`src/rtl/servo_pkg.sv`:
```
// Tick arithmetic and FSM encoding shared by the servo pulse generator and decoder,
// so both ends of the link derive identical preamble and step lengths.
package servo_pkg;

    localparam int MS_NS = 1_000_000;

    localparam int ST_W = 3;
    localparam logic [ST_W-1:0] ST_IDLE      = 3'd0;
    localparam logic [ST_W-1:0] ST_WAIT_RISE = 3'd1;
    localparam logic [ST_W-1:0] ST_OFFSET    = 3'd2;
    localparam logic [ST_W-1:0] ST_MEASURE   = 3'd3;
    localparam logic [ST_W-1:0] ST_LONG      = 3'd4;

    // Clock cycles in one millisecond (rounded up by one tick).
    function automatic int ms_ticks(input int clk_per_ns);
        return MS_NS / clk_per_ns + 1;
    endfunction

    // Clock cycles per position step when 1 ms is split into 2^n steps.
    function automatic int step_ticks(input int clk_per_ns, input int n);
        return (MS_NS / clk_per_ns) / (1 << n) + 1;
    endfunction

endpackage

```
`src/rtl/pwm_input_sync.sv`:
```
// Two-flop synchroniser for the asynchronous servo input plus a third flop
// that yields single-cycle rise/fall pulses on the synchronised level.
module pwm_input_sync (
    input  logic clk_i,
    input  logic pwm_i,
    output logic level_o,
    output logic rise_o,
    output logic fall_o
);

    logic [1:0] r_sync;
    logic       r_prev;

    // No reset: the chain must keep tracking the pin while the decoder is held
    // in reset, so a pulse in progress at release is seen as already high.
    always_ff @(posedge clk_i) begin
        r_sync <= {r_sync[0], pwm_i};
        r_prev <= r_sync[1];
    end

    assign level_o = r_sync[1];
    assign rise_o  = r_sync[1] & ~r_prev;
    assign fall_o  = ~r_sync[1] & r_prev;

endmodule

```
`src/rtl/servo_pulse_decoder.sv`:
```
// Measures the high time of an RC-servo pulse (1 ms preamble + 1 ms span of 2^N steps)
// and returns the N-bit position, with short/long pulse strobes and a loss-of-signal level.
module servo_pulse_decoder
    import servo_pkg::*;
#(
    parameter int CLK_PER_NS = 40,
    parameter int N          = 8,
    parameter int TIMEOUT_MS = 25
) (
    input  logic         clk_i,
    input  logic         rst_i,
    input  logic         en_i,
    input  logic         pwm_i,
    output logic [N-1:0] position_o,
    output logic         valid_o,
    output logic         err_short_o,
    output logic         err_long_o,
    output logic         timeout_o
);

    localparam int MS_TICKS   = ms_ticks(CLK_PER_NS);
    localparam int STEP_TICKS = step_ticks(CLK_PER_NS, N);
    localparam int HCNT_W     = $clog2(MS_TICKS + 1);
    localparam int STEP_W     = $clog2(STEP_TICKS + 1);
    localparam int MSC_W      = $clog2(TIMEOUT_MS + 1);

    // The rising-edge cycle itself is the first high cycle, so the preamble
    // completes on the cycle where hcnt steps from MS_TICKS-2 to MS_TICKS-1.
    localparam logic [HCNT_W-1:0] HCNT_LAST = HCNT_W'(MS_TICKS - 2);
    localparam logic [HCNT_W-1:0] TICK_LAST = HCNT_W'(MS_TICKS - 1);
    localparam logic [STEP_W-1:0] STEP_LAST = STEP_W'(STEP_TICKS - 1);
    localparam logic [N-1:0]      POS_MAX   = '1;
    localparam logic [MSC_W-1:0]  MSC_LIMIT = MSC_W'(TIMEOUT_MS);
    localparam logic [MSC_W-1:0]  MSC_PRE   = MSC_W'(TIMEOUT_MS - 1);

    logic w_level;
    logic w_rise;
    logic w_fall;

    logic [ST_W-1:0]   r_state,    w_state_next;
    logic [HCNT_W-1:0] r_hcnt,     w_hcnt_next;
    logic [STEP_W-1:0] r_stepcnt,  w_stepcnt_next;
    logic [N-1:0]      r_poscnt,   w_poscnt_next;
    logic [HCNT_W-1:0] r_tickcnt,  w_tickcnt_next;
    logic [MSC_W-1:0]  r_mscnt,    w_mscnt_next;
    logic [N-1:0]      r_position, w_position_next;
    logic              r_valid,    w_valid_next;
    logic              r_short,    w_short_next;
    logic              r_long,     w_long_next;
    logic              r_timeout,  w_timeout_next;

    pwm_input_sync u_sync (
        .clk_i   (clk_i),
        .pwm_i   (pwm_i),
        .level_o (w_level),
        .rise_o  (w_rise),
        .fall_o  (w_fall)
    );

    always_comb begin
        w_state_next    = r_state;
        w_hcnt_next     = r_hcnt;
        w_stepcnt_next  = r_stepcnt;
        w_poscnt_next   = r_poscnt;
        w_tickcnt_next  = r_tickcnt;
        w_mscnt_next    = r_mscnt;
        w_position_next = r_position;
        w_valid_next    = 1'b0;
        w_short_next    = 1'b0;
        w_long_next     = 1'b0;
        w_timeout_next  = r_timeout;

        if (!en_i) begin
            w_state_next   = ST_IDLE;
            w_hcnt_next    = '0;
            w_stepcnt_next = '0;
            w_poscnt_next  = '0;
            w_tickcnt_next = '0;
            w_mscnt_next   = '0;
        end else begin
            // Loss-of-signal timer; a rising edge beats a coincident threshold.
            if (r_state != ST_IDLE) begin
                if (w_rise) begin
                    w_tickcnt_next = '0;
                    w_mscnt_next   = '0;
                end else if (r_tickcnt == TICK_LAST) begin
                    w_tickcnt_next = '0;
                    if (r_mscnt != MSC_LIMIT) begin
                        w_mscnt_next = r_mscnt + 1'b1;
                        if (r_mscnt == MSC_PRE) begin
                            w_timeout_next = 1'b1;
                        end
                    end
                end else begin
                    w_tickcnt_next = r_tickcnt + 1'b1;
                end
            end

            case (r_state)
                ST_IDLE: begin
                    if (!w_level) begin
                        w_state_next = ST_WAIT_RISE;
                    end
                end
                ST_WAIT_RISE: begin
                    if (w_rise) begin
                        w_state_next = ST_OFFSET;
                        w_hcnt_next  = '0;
                    end
                end
                ST_OFFSET: begin
                    if (w_fall) begin
                        w_short_next = 1'b1;
                        w_state_next = ST_WAIT_RISE;
                    end else begin
                        w_hcnt_next = r_hcnt + 1'b1;
                        if (r_hcnt == HCNT_LAST) begin
                            w_state_next   = ST_MEASURE;
                            w_stepcnt_next = '0;
                            w_poscnt_next  = '0;
                        end
                    end
                end
                ST_MEASURE: begin
                    if (w_fall) begin
                        w_position_next = r_poscnt;
                        w_valid_next    = 1'b1;
                        w_timeout_next  = 1'b0;
                        w_state_next    = ST_WAIT_RISE;
                    end else if (r_stepcnt == STEP_LAST) begin
                        w_stepcnt_next = '0;
                        w_poscnt_next  = r_poscnt + 1'b1;
                        if (r_poscnt == POS_MAX) begin
                            w_state_next = ST_LONG;
                        end
                    end else begin
                        w_stepcnt_next = r_stepcnt + 1'b1;
                    end
                end
                ST_LONG: begin
                    if (w_fall) begin
                        w_long_next  = 1'b1;
                        w_state_next = ST_WAIT_RISE;
                    end
                end
                default: begin
                    w_state_next = ST_IDLE;
                end
            endcase
        end
    end

    always_ff @(posedge clk_i) begin
        if (rst_i) begin
            r_state    <= ST_IDLE;
            r_hcnt     <= '0;
            r_stepcnt  <= '0;
            r_poscnt   <= '0;
            r_tickcnt  <= '0;
            r_mscnt    <= '0;
            r_position <= '0;
            r_valid    <= 1'b0;
            r_short    <= 1'b0;
            r_long     <= 1'b0;
            r_timeout  <= 1'b1;
        end else begin
            r_state    <= w_state_next;
            r_hcnt     <= w_hcnt_next;
            r_stepcnt  <= w_stepcnt_next;
            r_poscnt   <= w_poscnt_next;
            r_tickcnt  <= w_tickcnt_next;
            r_mscnt    <= w_mscnt_next;
            r_position <= w_position_next;
            r_valid    <= w_valid_next;
            r_short    <= w_short_next;
            r_long     <= w_long_next;
            r_timeout  <= w_timeout_next;
        end
    end

    assign position_o  = r_position;
    assign valid_o     = r_valid;
    assign err_short_o = r_short;
    assign err_long_o  = r_long;
    assign timeout_o   = r_timeout;

endmodule

```
`config.mk`:
```
export PLATFORM = asap7
export DESIGN_NAME = servo_pulse_decoder
export DESIGN_NICKNAME = d
export VERILOG_FILES = /design/src/rtl/servo_pkg.sv /design/src/rtl/pwm_input_sync.sv /design/src/rtl/servo_pulse_decoder.sv
export SDC_FILE = /design/constraint.sdc
export NUM_CORES = 1
export LEC_CHECK = 0
export ABC_AREA = 1
export BUFFER_PORTS_ARGS = -buffer_cell BUFx3_ASAP7_75t_R
export CORE_UTILIZATION = 56
export CORNER = BC
export CTS_CLUSTER_SIZE = 40
export DETAILED_ROUTE_END_ITERATION = 10
export PLACE_DENSITY = 0.78
export SETUP_SLACK_MARGIN = 5.0
export SLEW_MARGIN = 30
export SYNTH_ARGS = -nofsm -noshare
export SYNTH_HDL_FRONTEND = slang
export SYNTH_SLANG_ARGS = --single-unit
```
`constraint.sdc`:
```
# times in ps, capacitances in fF
create_clock -name clk_i -period 201 [get_ports clk_i]
set_input_delay 10.05 -clock clk_i [delete_from_list [all_inputs] [get_ports clk_i]]
set_output_delay 10.05 -clock clk_i [all_outputs]
set_load 0.5 [all_outputs]
```
### After elaboration in Yosys (flattened, before gate mapping)

Cells that the tools add are included.

| word-level totals | value |
|---|---|
| output and inout bits | 12 |
| bits in registers | 68 |

| operators by class | value |
|---|---|
| bitwise operators | 8 |
| reductions and logical operators | 16 |
| eq/ne operators | 20 |
| mux-type cells | 35 |
| add/sub/neg operators | 5 |

Operators with widths:

| kind | count |
|---|---|
| 15-bit two-way mux | 4 |
| 8-bit two-way mux | 4 |
| 15-bit by 1-bit adder with 15-bit output (second input constant) | 2 |
| 15-bit equality test (second input constant) | 2 |
| 15-bit case mux with 2 select lines | 1 |
| 7-bit two-way mux | 4 |
| 3-bit two-way mux | 8 |
| 8-bit case mux with 2 select lines | 1 |
| 5-bit two-way mux | 3 |
| 3-bit case mux with 5 select lines | 1 |
| 7-bit case mux with 2 select lines | 1 |
| 2-bit inequality test (second input constant) | 5 |
| 3-bit by 2-bit inequality test with 1-bit output (second input constant) | 3 |
| 3-bit AND reduction | 3 |
| 3-bit OR reduction | 3 |
| 8-bit by 1-bit adder with 8-bit output (second input constant) | 1 |
| 8-bit equality test (second input constant) | 1 |
| 1-bit two-way mux | 8 |
| 2-bit nonzero test | 4 |
| 7-bit by 1-bit adder with 7-bit output (second input constant) | 1 |
| 7-bit equality test (second input constant) | 1 |
| 3-bit by 2-bit equality test with 1-bit output (second input constant) | 2 |
| 1-bit NOT | 6 |
| 6-bit AND reduction | 1 |
| other kinds (12) | 14 |

### Longest topological paths before layout

Gate-level depths: netlist (run 1).

| depth | value |
|---|---|
| depth after elaboration | 8 |
| mapped depth | 10 |
| depth with buffers taken out | 10 |

### By module

A second synthesis (run 1) with hierarchy kept.

| second synthesis, totals | value |
|---|---|
| cell total of the unflattened synthesis | 487 |
| area total of the unflattened synthesis | 58.393 µm² |

By module, submodules not included:

| module | cells an instance | area an instance (µm²) | times used |
|---|---|---|---|
| servo_pulse_decoder | 479 | 57.095 | 1 |
| pwm_input_sync | 8 | 1.298 | 1 |

### Least setup slack after synthesis (run 1)

Ideal clock, no wire load.

| timing | value |
|---|---|
| path kind | reg2reg |
| start point | reg u_sync.r_sync[1] |
| end point | reg r_position[5] (netlist: position_o[5]) |
| stages on the path, launching flop included | 8 |
| path slack | -3.6 ps |
| arrival | 189.4 ps |
| path buffers | 1 |
| period minus slack after synthesis | 204.6 ps |
| library setup time | 15.2 ps |
| required time | 185.8 ps |
| cell sequence | DFFHQNx1 -> NAND2x2 -> INVx2 -> NAND2x1 -> NOR2x1 -> BUFx3 -> NAND2x1 -> OA211x2 |

| on the way | value |
|---|---|
| longest elaborated chain between the ends | 3 |

Ends and longest elaborated chain:

| what | RTL line | RTL |
|---|---|---|
| start, declared | pwm_input_sync.sv:11 | `logic [1:0] r_sync;` |
| start signal, assigned | pwm_input_sync.sv:17 | `r_sync <= {r_sync[0], pwm_i};` |
| 1-bit NOT | pwm_input_sync.sv:23 | `assign fall_o = ~r_sync[1] & r_prev;` |
| 1-bit AND | pwm_input_sync.sv:23 |  |
| 3-bit AND reduction (no line) | - |  |
| end signal, assigned | servo_pulse_decoder.sv:173 | `r_position <= w_position_next;` |
| end, declared | servo_pulse_decoder.sv:46 | `logic [N-1:0] r_position, w_position_next;` |

No other way between the ends.
A chain may end at the register's enable or synchronous reset.

### Final worst setup path (run 1)

| timing | value |
|---|---|
| start point | reg r_state[1] |
| end point | reg r_state[0] |

| on the way | value |
|---|---|
| longest elaborated chain between the ends | 3 |
| elaborated cells on any way between the ends | 13 |
| those cells by class | eq/ne (10); mux (1); reduce/logical (2) |

Ends and longest elaborated chain:

| what | RTL line | RTL |
|---|---|---|
| start, declared | servo_pulse_decoder.sv:40 | `logic [ST_W-1:0] r_state, w_state_next;` |
| start signal, assigned | servo_pulse_decoder.sv:167 | `r_state <= w_state_next;` |
| 3-bit by 2-bit equality test with 1-bit output (tied with other cells) | servo_pulse_decoder.sv:99 | `case (r_state)` |
| 3-bit by 2-bit inequality test with 1-bit output (no line) (tied with other cells) | - |  |
| 6-bit AND reduction (no line) | - |  |

Several ways; a longest one is shown, not always the timed one.

==> impl_results.md, run 1 <==
- Core area: 106.9 µm²
- I/O pin cnt: 16
- Final Slew Violations: 0
- Total track usage: 0.08495
- CP arrival: 227 ps
- CTS Buffer Depth: 2
- Root Buffer: BUFx2
- Reg-to-reg startpoint: r_state[1]$_SDFFE_PP0P_
- Port buffer count: 15
- CP max FO: 11
- Vias: 4225
- Vert. Die Dim: 12.48 µm
- CP required: 237 ps
- Cell variety after synth: 35
- Clock Skew: 3.780 ps
- Iter 0 DRT Violations: 122
- Multi-input logic area: 36.58 µm²
- Hold Path Stages: 5
- Ys async rst share: 0
- Predominant post-synthesis flop cell: DFFHQNx1
- Sequential area share after synthesis: 0.3224
- ANT cells: 0
- Peak VDD IR: 4.925 mV
- Worst Tran Pin Value: 65.14 ps
- Worst-path cell chain: BUFx3 > NOR3x1 > OAI21x1 > BUFx6f > NAND2x1 > OAI21x1 > NAND3x1 > AOI21x1
- GRT overflow: 0
- Fin crit period: 191.1 ps
- Hpwl dp: 768.1 µm
- Final setup fails: 0
- Net count after synthesis: 511
- Critical Path End Type: flop
- Crit start category: flop
- CP Launch Point: r_state[1]$_SDFFE_PP0P_
- Reg2reg end: r_state[0]$_SDFFE_PP0P_
- Share of layout cells above drive strength 1: 0.3013
- Via density: 6.306
- Die W: 12.48 µm
- Wire per inst: 1.554 µm
- Pin count of the biggest net entering global routing: 20
- Antenna Nets Post-Route: 0
- Starting Density: 0.5751
- DRC Markers: 0
- Fmax: 5234 MHz
- Wirelength, routed: 1041 µm
- Rows: 38
- Endpoints failing hold: 0
- Vias in the first global route: 4031
- Critical path's slowest cell: DFFHQNx2
- First-pass GRT wire length: 1704 µm
- Hold Crit Class: input pin to flop
- Mapped Cells: 507
- Ys Warns: 1
- Core Util, Final: 0.6760
- Average footprint of a synthesized cell: 0.1213 µm²
- Fill count: 535
- Max-cap viol count: 0
- Max_slew headroom: 0.7964
- Crit path largest cell delay: 57 ps
- Setup Crit Path Kind: flop to flop
- Flip-flop and latch count after synthesis: 68
- Outcome: completed
- Pleak: 48.91 nW
- Fin crit share: 0.9506
- Crit path top cell by count: OAI21x1
- CTS buffer count: 9
- TritonRoute pass-1 iters: 2
- Hold Path End: u_sync.r_sync[0]$_DFF_P_
- HP Start: pwm_i
- Register area: 19.87 µm²
- Cell Pwr Density: 13510 nW/µm²
- Layout Area Growth over Synthesis: 17.54%
- Reg clk slew, reported paths: 24 ps
- Sum Neg Setup Slack: 0 ps
- H-tree depth: 3
- Final nets: 593
- Post-Syn Area: 61.50 µm²
- CTS tree: built
- Die ar.: 155.7 µm²
- Routability cong.: 0.5337
- R2R cell count: 8
- Worst-skew pair later-pin latency: 47 ps
- CTS Sinks: 68
- Pwr Total: 0.9766 mW
- R2r setup slk: 10 ps
- RSZ-0062 raised after global routing: yes
[critical path, delay by kind of cell, from the launching register on]
| family | cells | cell delay [ps] |
|---|---|---|
| simple gates | 3 | 40 |
| compound gates | 3 | 45 |
| flops | 1 | 57 |
| buf+inv | 2 | 38 |
[cells in the final DEF, fill, tap and decap left out, types with 14 or more instances in the layout]
cell type	n
DFFHQNx1	65
AND3x1	18
AO21x1	15
NAND3x1	18
NOR2x1	61
NAND2x1	85
BUFx2	18
AOI21x1	38
BUFx3	67
AND2x2	14
INVx1	71
OAI21x1	23
[flip-flops by register name, summed over array words and instances (netlist names), 2 cells and up]
name	count
r_stepcnt	7
r_poscnt	8
r_tickcnt	15
u_sync.r_sync	2
position_o	8
r_hcnt	15
r_mscnt	5
r_state	3
[where the power goes]
group	switching [mW]	total [mW]	internal, mW
clock network	0.185	0.369	0.183
registers	0.00361	0.512	0.508
logic	0.0572	0.0960	0.0388
total	0.246	0.977	0.730
[cell families (layout without fill, tap and decap cells)]
family | Yosys count | after routing | share of synthesized area
and+or+nand+nor | 229 | 229 | 0.3708
AOI/OAI and AO/OA | 104 | 104 | 0.1908
buffers and inverters | 96 | 183 | 0.08985
DFF | 68 | 68 | 0.3224
xor gates and xnor gates | 10 | 10 | 0.02608
[cell type report]
type                       count  share of cell area
tap                           76             0.03066
inverter                      82             0.05567
clock inverter                 2            0.002017
multi-input combinational    343              0.5061
timing repair buffer          85              0.1093
clock buffer                  14             0.02138
sequential                    68              0.2749
[stage by stage]
step	hold slack [ps]	setup WS [ps]	area (µm²)	cells
2_1_floorplan	0.8525	3.165	61.62	507
3_3_place_gp	11.04	-8.846	66.81	618
3_5_place_dp	11.03	-11.08	66.81	618
4_1_cts	6.150	5.005	70.04	650
5_1_grt	4.012	1.652	72.29	670
6_report	7.872	9.937	72.29	670
[how the worst max path moves through the flow]
stage | to | slack, ps
after floorplan | r_hcnt[5]$_SDFFE_PP0P_ | 3
after global placement | r_hcnt[1]$_SDFFE_PP0P_ | -9
after detailed placement | r_hcnt[1]$_SDFFE_PP0P_ | -11
after CTS | r_hcnt[10]$_SDFFE_PP0P_ | 5
after global routing | r_hcnt[10]$_SDFFE_PP0P_ | 2
final | r_state[0]$_SDFFE_PP0P_ | 10
[routing by layer]
metal	track usage	vias to the layer above	routed length [µm]
M1	-	1777	-
M2	0.1890	2289	417
M3	0.1774	135	546
M4	0.01702	24	55
M5	0.02924	0	23
M6	0	0	0
M7	0	-	0
[synth_stat cells, types with 2 or more instances]
| master | number | area (µm²) |
|---|---|---|
| NOR2x1 | 63 | 5.511 |
| AND2x2 | 14 | 1.225 |
| XNOR2x2 | 2 | 0.3208 |
| OAI21x1 | 23 | 2.683 |
| AOI21x1 | 38 | 4.432 |
| BUFx2 | 6 | 0.4374 |
| NAND2x2 | 3 | 0.4374 |
| AND3x2 | 4 | 0.4082 |
| AND4x1 | 4 | 0.4082 |
| INVx1 | 72 | 3.149 |
| AO21x1 | 15 | 1.312 |
| NOR2x2 | 2 | 0.2916 |
| BUFx3 | 5 | 0.4374 |
| BUFx12f | 2 | 0.5249 |
| INVx2 | 5 | 0.2916 |
| OAI22x1 | 2 | 0.2916 |
| XOR2x2 | 8 | 1.283 |
| NOR3x1 | 7 | 1.123 |
| OR3x1 | 2 | 0.1750 |
| INVx5 | 2 | 0.2041 |
| DFFHQNx1 | 68 | 19.83 |
| AND3x1 | 18 | 1.575 |
| OA211x2 | 10 | 1.166 |
| NAND3x1 | 19 | 3.047 |
| OA21x2 | 13 | 1.327 |
| OR4x1 | 4 | 0.4082 |
| AOI211x1 | 3 | 0.5249 |
| NAND2x1 | 86 | 7.523 |
[timing repair]
action	in CTS	in global routing
hold buffers	8	0
pin swaps	4	7
resized for setup	3	3
hold endpoints to repair	2	0
setup buffers	8	20
endpoints found under the setup margin	23	36
(Power assumes the default switching activity.)
==> run 2: changes to the inputs <==
CORE_UTILIZATION = 60   (was 56)
PLACE_DENSITY = 0.8   (was 0.78)
clock period = 250 ps   (was 201 ps; I/O delays follow)
==> run 2 against run 1 <==
Effect of this change: die area decreased by 5.6%; power down 17%; critical path depth increased by 1; setup slack better by 17 ps; register-to-register slack improved by 17 ps; combinational power decreased by 41%; non-clock buffer count is 54 lower; via count down 8.0%; highest routed layer unchanged.
==> impl_results.md, run 2 (synthesis gave the netlist of run 1 again) <==
- CTS buffer count: 9 (unchanged)
- Logic pwr share: 0.069 (was 0.098)
- Worst-path cell chain: INVx6 > NAND3x2 > OAI21x1 > NAND2x2 > BUFx3 > NOR3x1 > NAND2x1 > INVx1 > NOR2x1 (was BUFx3 > NOR3x1 > OAI21x1 > BUFx6f > NAND2x1 > OAI21x1 > NAND3x1 > AOI21x1)
- Total track usage: 0.08094 (was 0.08495)
- Die ar.: 147.0 µm² (was 155.7 µm²)
- Via density: 6.331 (was 6.306)
- Starting Density: 0.6096 (was 0.5751)
- Iter 0 DRT Violations: 81 (was 122)
- Clock group share of total power: 0.423 (was 0.377)
- Worst-skew pair later-pin latency: 47 ps (about the same)
- CTS-repair resized insts: 0 (was 3)
- DRC Markers: 0 (unchanged)
- TritonRoute pass-1 iters: 4 (was 2)
- Most frequent cells in the layout: 86 x NAND2x1, 72 x INVx1, 68 x DFFHQNx1, 63 x NOR2x1, 38 x AOI21x1 (was 85 x NAND2x1, 71 x INVx1, 67 x BUFx3, 65 x DFFHQNx1, 61 x NOR2x1)
- Antenna Nets Post-Route: 0 (unchanged)
- CTS tree: built (unchanged)
- Final nets: 539 (was 593)
- H-tree depth: 3 (unchanged)
- Vias: 3887 (was 4225)
- CP required: 288 ps (was 237 ps)
- Commonest non-fill, non-tap cell in the layout: NAND2x1 (unchanged)
- Max layer used: M5 (unchanged)
- WL M4: 52 µm (was 55 µm)
- Sum Neg Setup Slack: 0 ps (unchanged)
- Worst Tran Pin Value: 75.51 ps (was 65.14 ps)
- Crit path largest cell delay: 71 ps (was 57 ps)
- CTS Buffer Depth: 2 (unchanged)
- Post-layout worst setup margin: 26.86 ps (was 9.937 ps)
- Crit start category: flop (unchanged)
- Die W: 12.12 µm (was 12.48 µm)
- Worst slack at placement: 30.08 ps (was -11.08 ps)
- Max_slew headroom: 0.7640 (was 0.7964)
- Max-cap viol count: 0 (unchanged)
- DR WL M3: 460 µm (was 546 µm)
- Peak VDD IR: 5.352 mV (was 4.925 mV)
- Endpoints failing hold: 0 (unchanged)
- ANT cells: 0 (unchanged)
- Pin count of the biggest net entering global routing: 20 (unchanged)
- CP arrival: 261 ps (was 227 ps)
- Fmax: 4481 MHz (was 5234 MHz)
- Vert. Die Dim: 12.12 µm (was 12.48 µm)
- Layout Area Growth over Synthesis: 8.512% (was 17.54%)
- Fill count: 529 (was 535)
- Int Pwr: 0.6196 mW (was 0.7305 mW)
- Hpwl dp: 717.3 µm (was 768.1 µm)
- Vias in the first global route: 3739 (was 4031)
- Critical Path End Type: flop (unchanged)
- Reg clk slew, reported paths: 27 ps (was 24 ps)
- Final setup fails: 0 (unchanged)
- Fin crit period: 223.1 ps (was 191.1 ps)
- CTS Sinks: 68 (unchanged)
- Wirelength, routed: 926 µm (was 1041 µm)
- Share of layout cells above drive strength 1: 0.2148 (was 0.3013)
- Hold Crit Class: input pin to flop (unchanged)
- CP max FO: 8 (was 11)
- Routability cong.: 0.5405 (was 0.5337)
- Core area: 100.9 µm² (was 106.9 µm²)
- Cell Pwr Density: 12190 nW/µm² (was 13510 nW/µm²)
- Critical path's slowest cell: DFFHQNx1 (was DFFHQNx2)
- Fin crit share: 0.8926 (was 0.9506)
- First-pass GRT wire length: 1597 µm (was 1704 µm)
- Port buffer count: 15 (unchanged)
- Switching pwr: 0.1939 mW (was 0.2461 mW)
- Wl on M2: 392 µm (was 417 µm)
- Final Slew Violations: 0 (unchanged)
- Outcome: completed (unchanged)
- Root Buffer: BUFx2 (unchanged)
- Wire per inst: 1.508 µm (was 1.554 µm)
- I/O pin cnt: 16 (unchanged)
- GRT overflow: 0 (unchanged)
- Pleak: 41.28 nW (was 48.91 nW)
- Registers with the most flip-flops: r_hcnt x15, r_tickcnt x15 (unchanged)
- RSZ-0062 raised after global routing: no (was yes)
- Clock Skew: 4.380 ps (was 3.780 ps)
- Rows: 37 (was 38)
- Sequential share of power: 0.508 (was 0.524)
- Sw frac: 0.2383 (was 0.2520)
- Setup Crit Path Kind: flop to flop (unchanged)
-- run 2: cell types whose count changed in the layout (fill, tap and decap cells not counted), sizes merged --
cell  before  now
INV       84   83
BUF       99   46
-- run 2: per-layer routing --
metal,track usage,up-vias
M1,-,1669
M2,0.1863,2068
M3,0.1632,130
M4,0.01693,20
M5,0.02779,0
M6,0,0
M7,0,-
-- run 2: per-stage QoR --
stage / cells / instance area, µm² / power [mW] / util / hold WS, ps
final: 614 / 66.73 / 0.8135 / 0.6615 / 3.324
after global routing: 614 / 66.73 / 0.8317 / 0.6615 / 1.084
after CTS: 614 / 66.73 / 0.8164 / 0.6615 / 1.847
after detailed placement: 591 / 64.21 / 0.4841 / 0.6365 / 13.53
after global placement: 591 / 64.21 / 0.4838 / 0.6365 / 13.50
after floorplan: 507 / 61.50 / 0.4800 / - / 3.302
-- run 2: power by group through the flow --
stage          Sequential [mW]  Combinational [mW]  Clock (mW)
3_5_place_dp             0.430              0.0543           0
4_1_cts                  0.413              0.0565       0.347
3_3_place_gp             0.430              0.0541           0
2_1_floorplan            0.428              0.0520           0
6_report                 0.413              0.0563       0.344
5_1_grt                  0.413              0.0589       0.359
-- run 2: path summary, 6_finish.rpt --
path                            slack (ps)                        to                      from  cells past startpoint
worst max-delay path                    27   r_hcnt[10]$_SDFFE_PP0P_   r_state[0]$_SDFFE_PP0P_                      9
worst min-delay path                     3    timeout_o$_SDFFE_PP1P_                      en_i                      5
worst max register to register          27   r_hcnt[10]$_SDFFE_PP0P_   r_state[0]$_SDFFE_PP0P_                      9
worst min register to register          26  u_sync.r_sync[1]$_DFF_P_  u_sync.r_sync[0]$_DFF_P_                      1
-- run 2: cell type report --
cell class | instances | area [µm²] | share of cell area
multi-input cells | 343 | 36.14 | 0.5416
flip-flops and latches | 68 | 19.83 | 0.2971
inverters | 82 | 3.980 | 0.05965
repair buffers | 31 | 2.610 | 0.03911
well taps | 74 | 2.158 | 0.03234
clock buffers | 15 | 1.939 | 0.02906
clock inverters | 1 | 0.07290 | 0.001092
-- run 2: what timing repair did --
item,CTS,global route
endpoints found under the setup margin,0,0
hold buffers,7,0
endpoints found under the hold margin,2,0
setup buffers,0,0
-- run 2: worst max-delay path, delay by kind of cell (launching register included) --
| kind | cells | cell delay, ps |
|---|---|---|
| AO/OA/AOI/OAI | 1 | 25 |
| buffers and inverters | 3 | 42 |
| flip-flops | 1 | 71 |
| AND/OR/NAND/NOR | 5 | 73 |
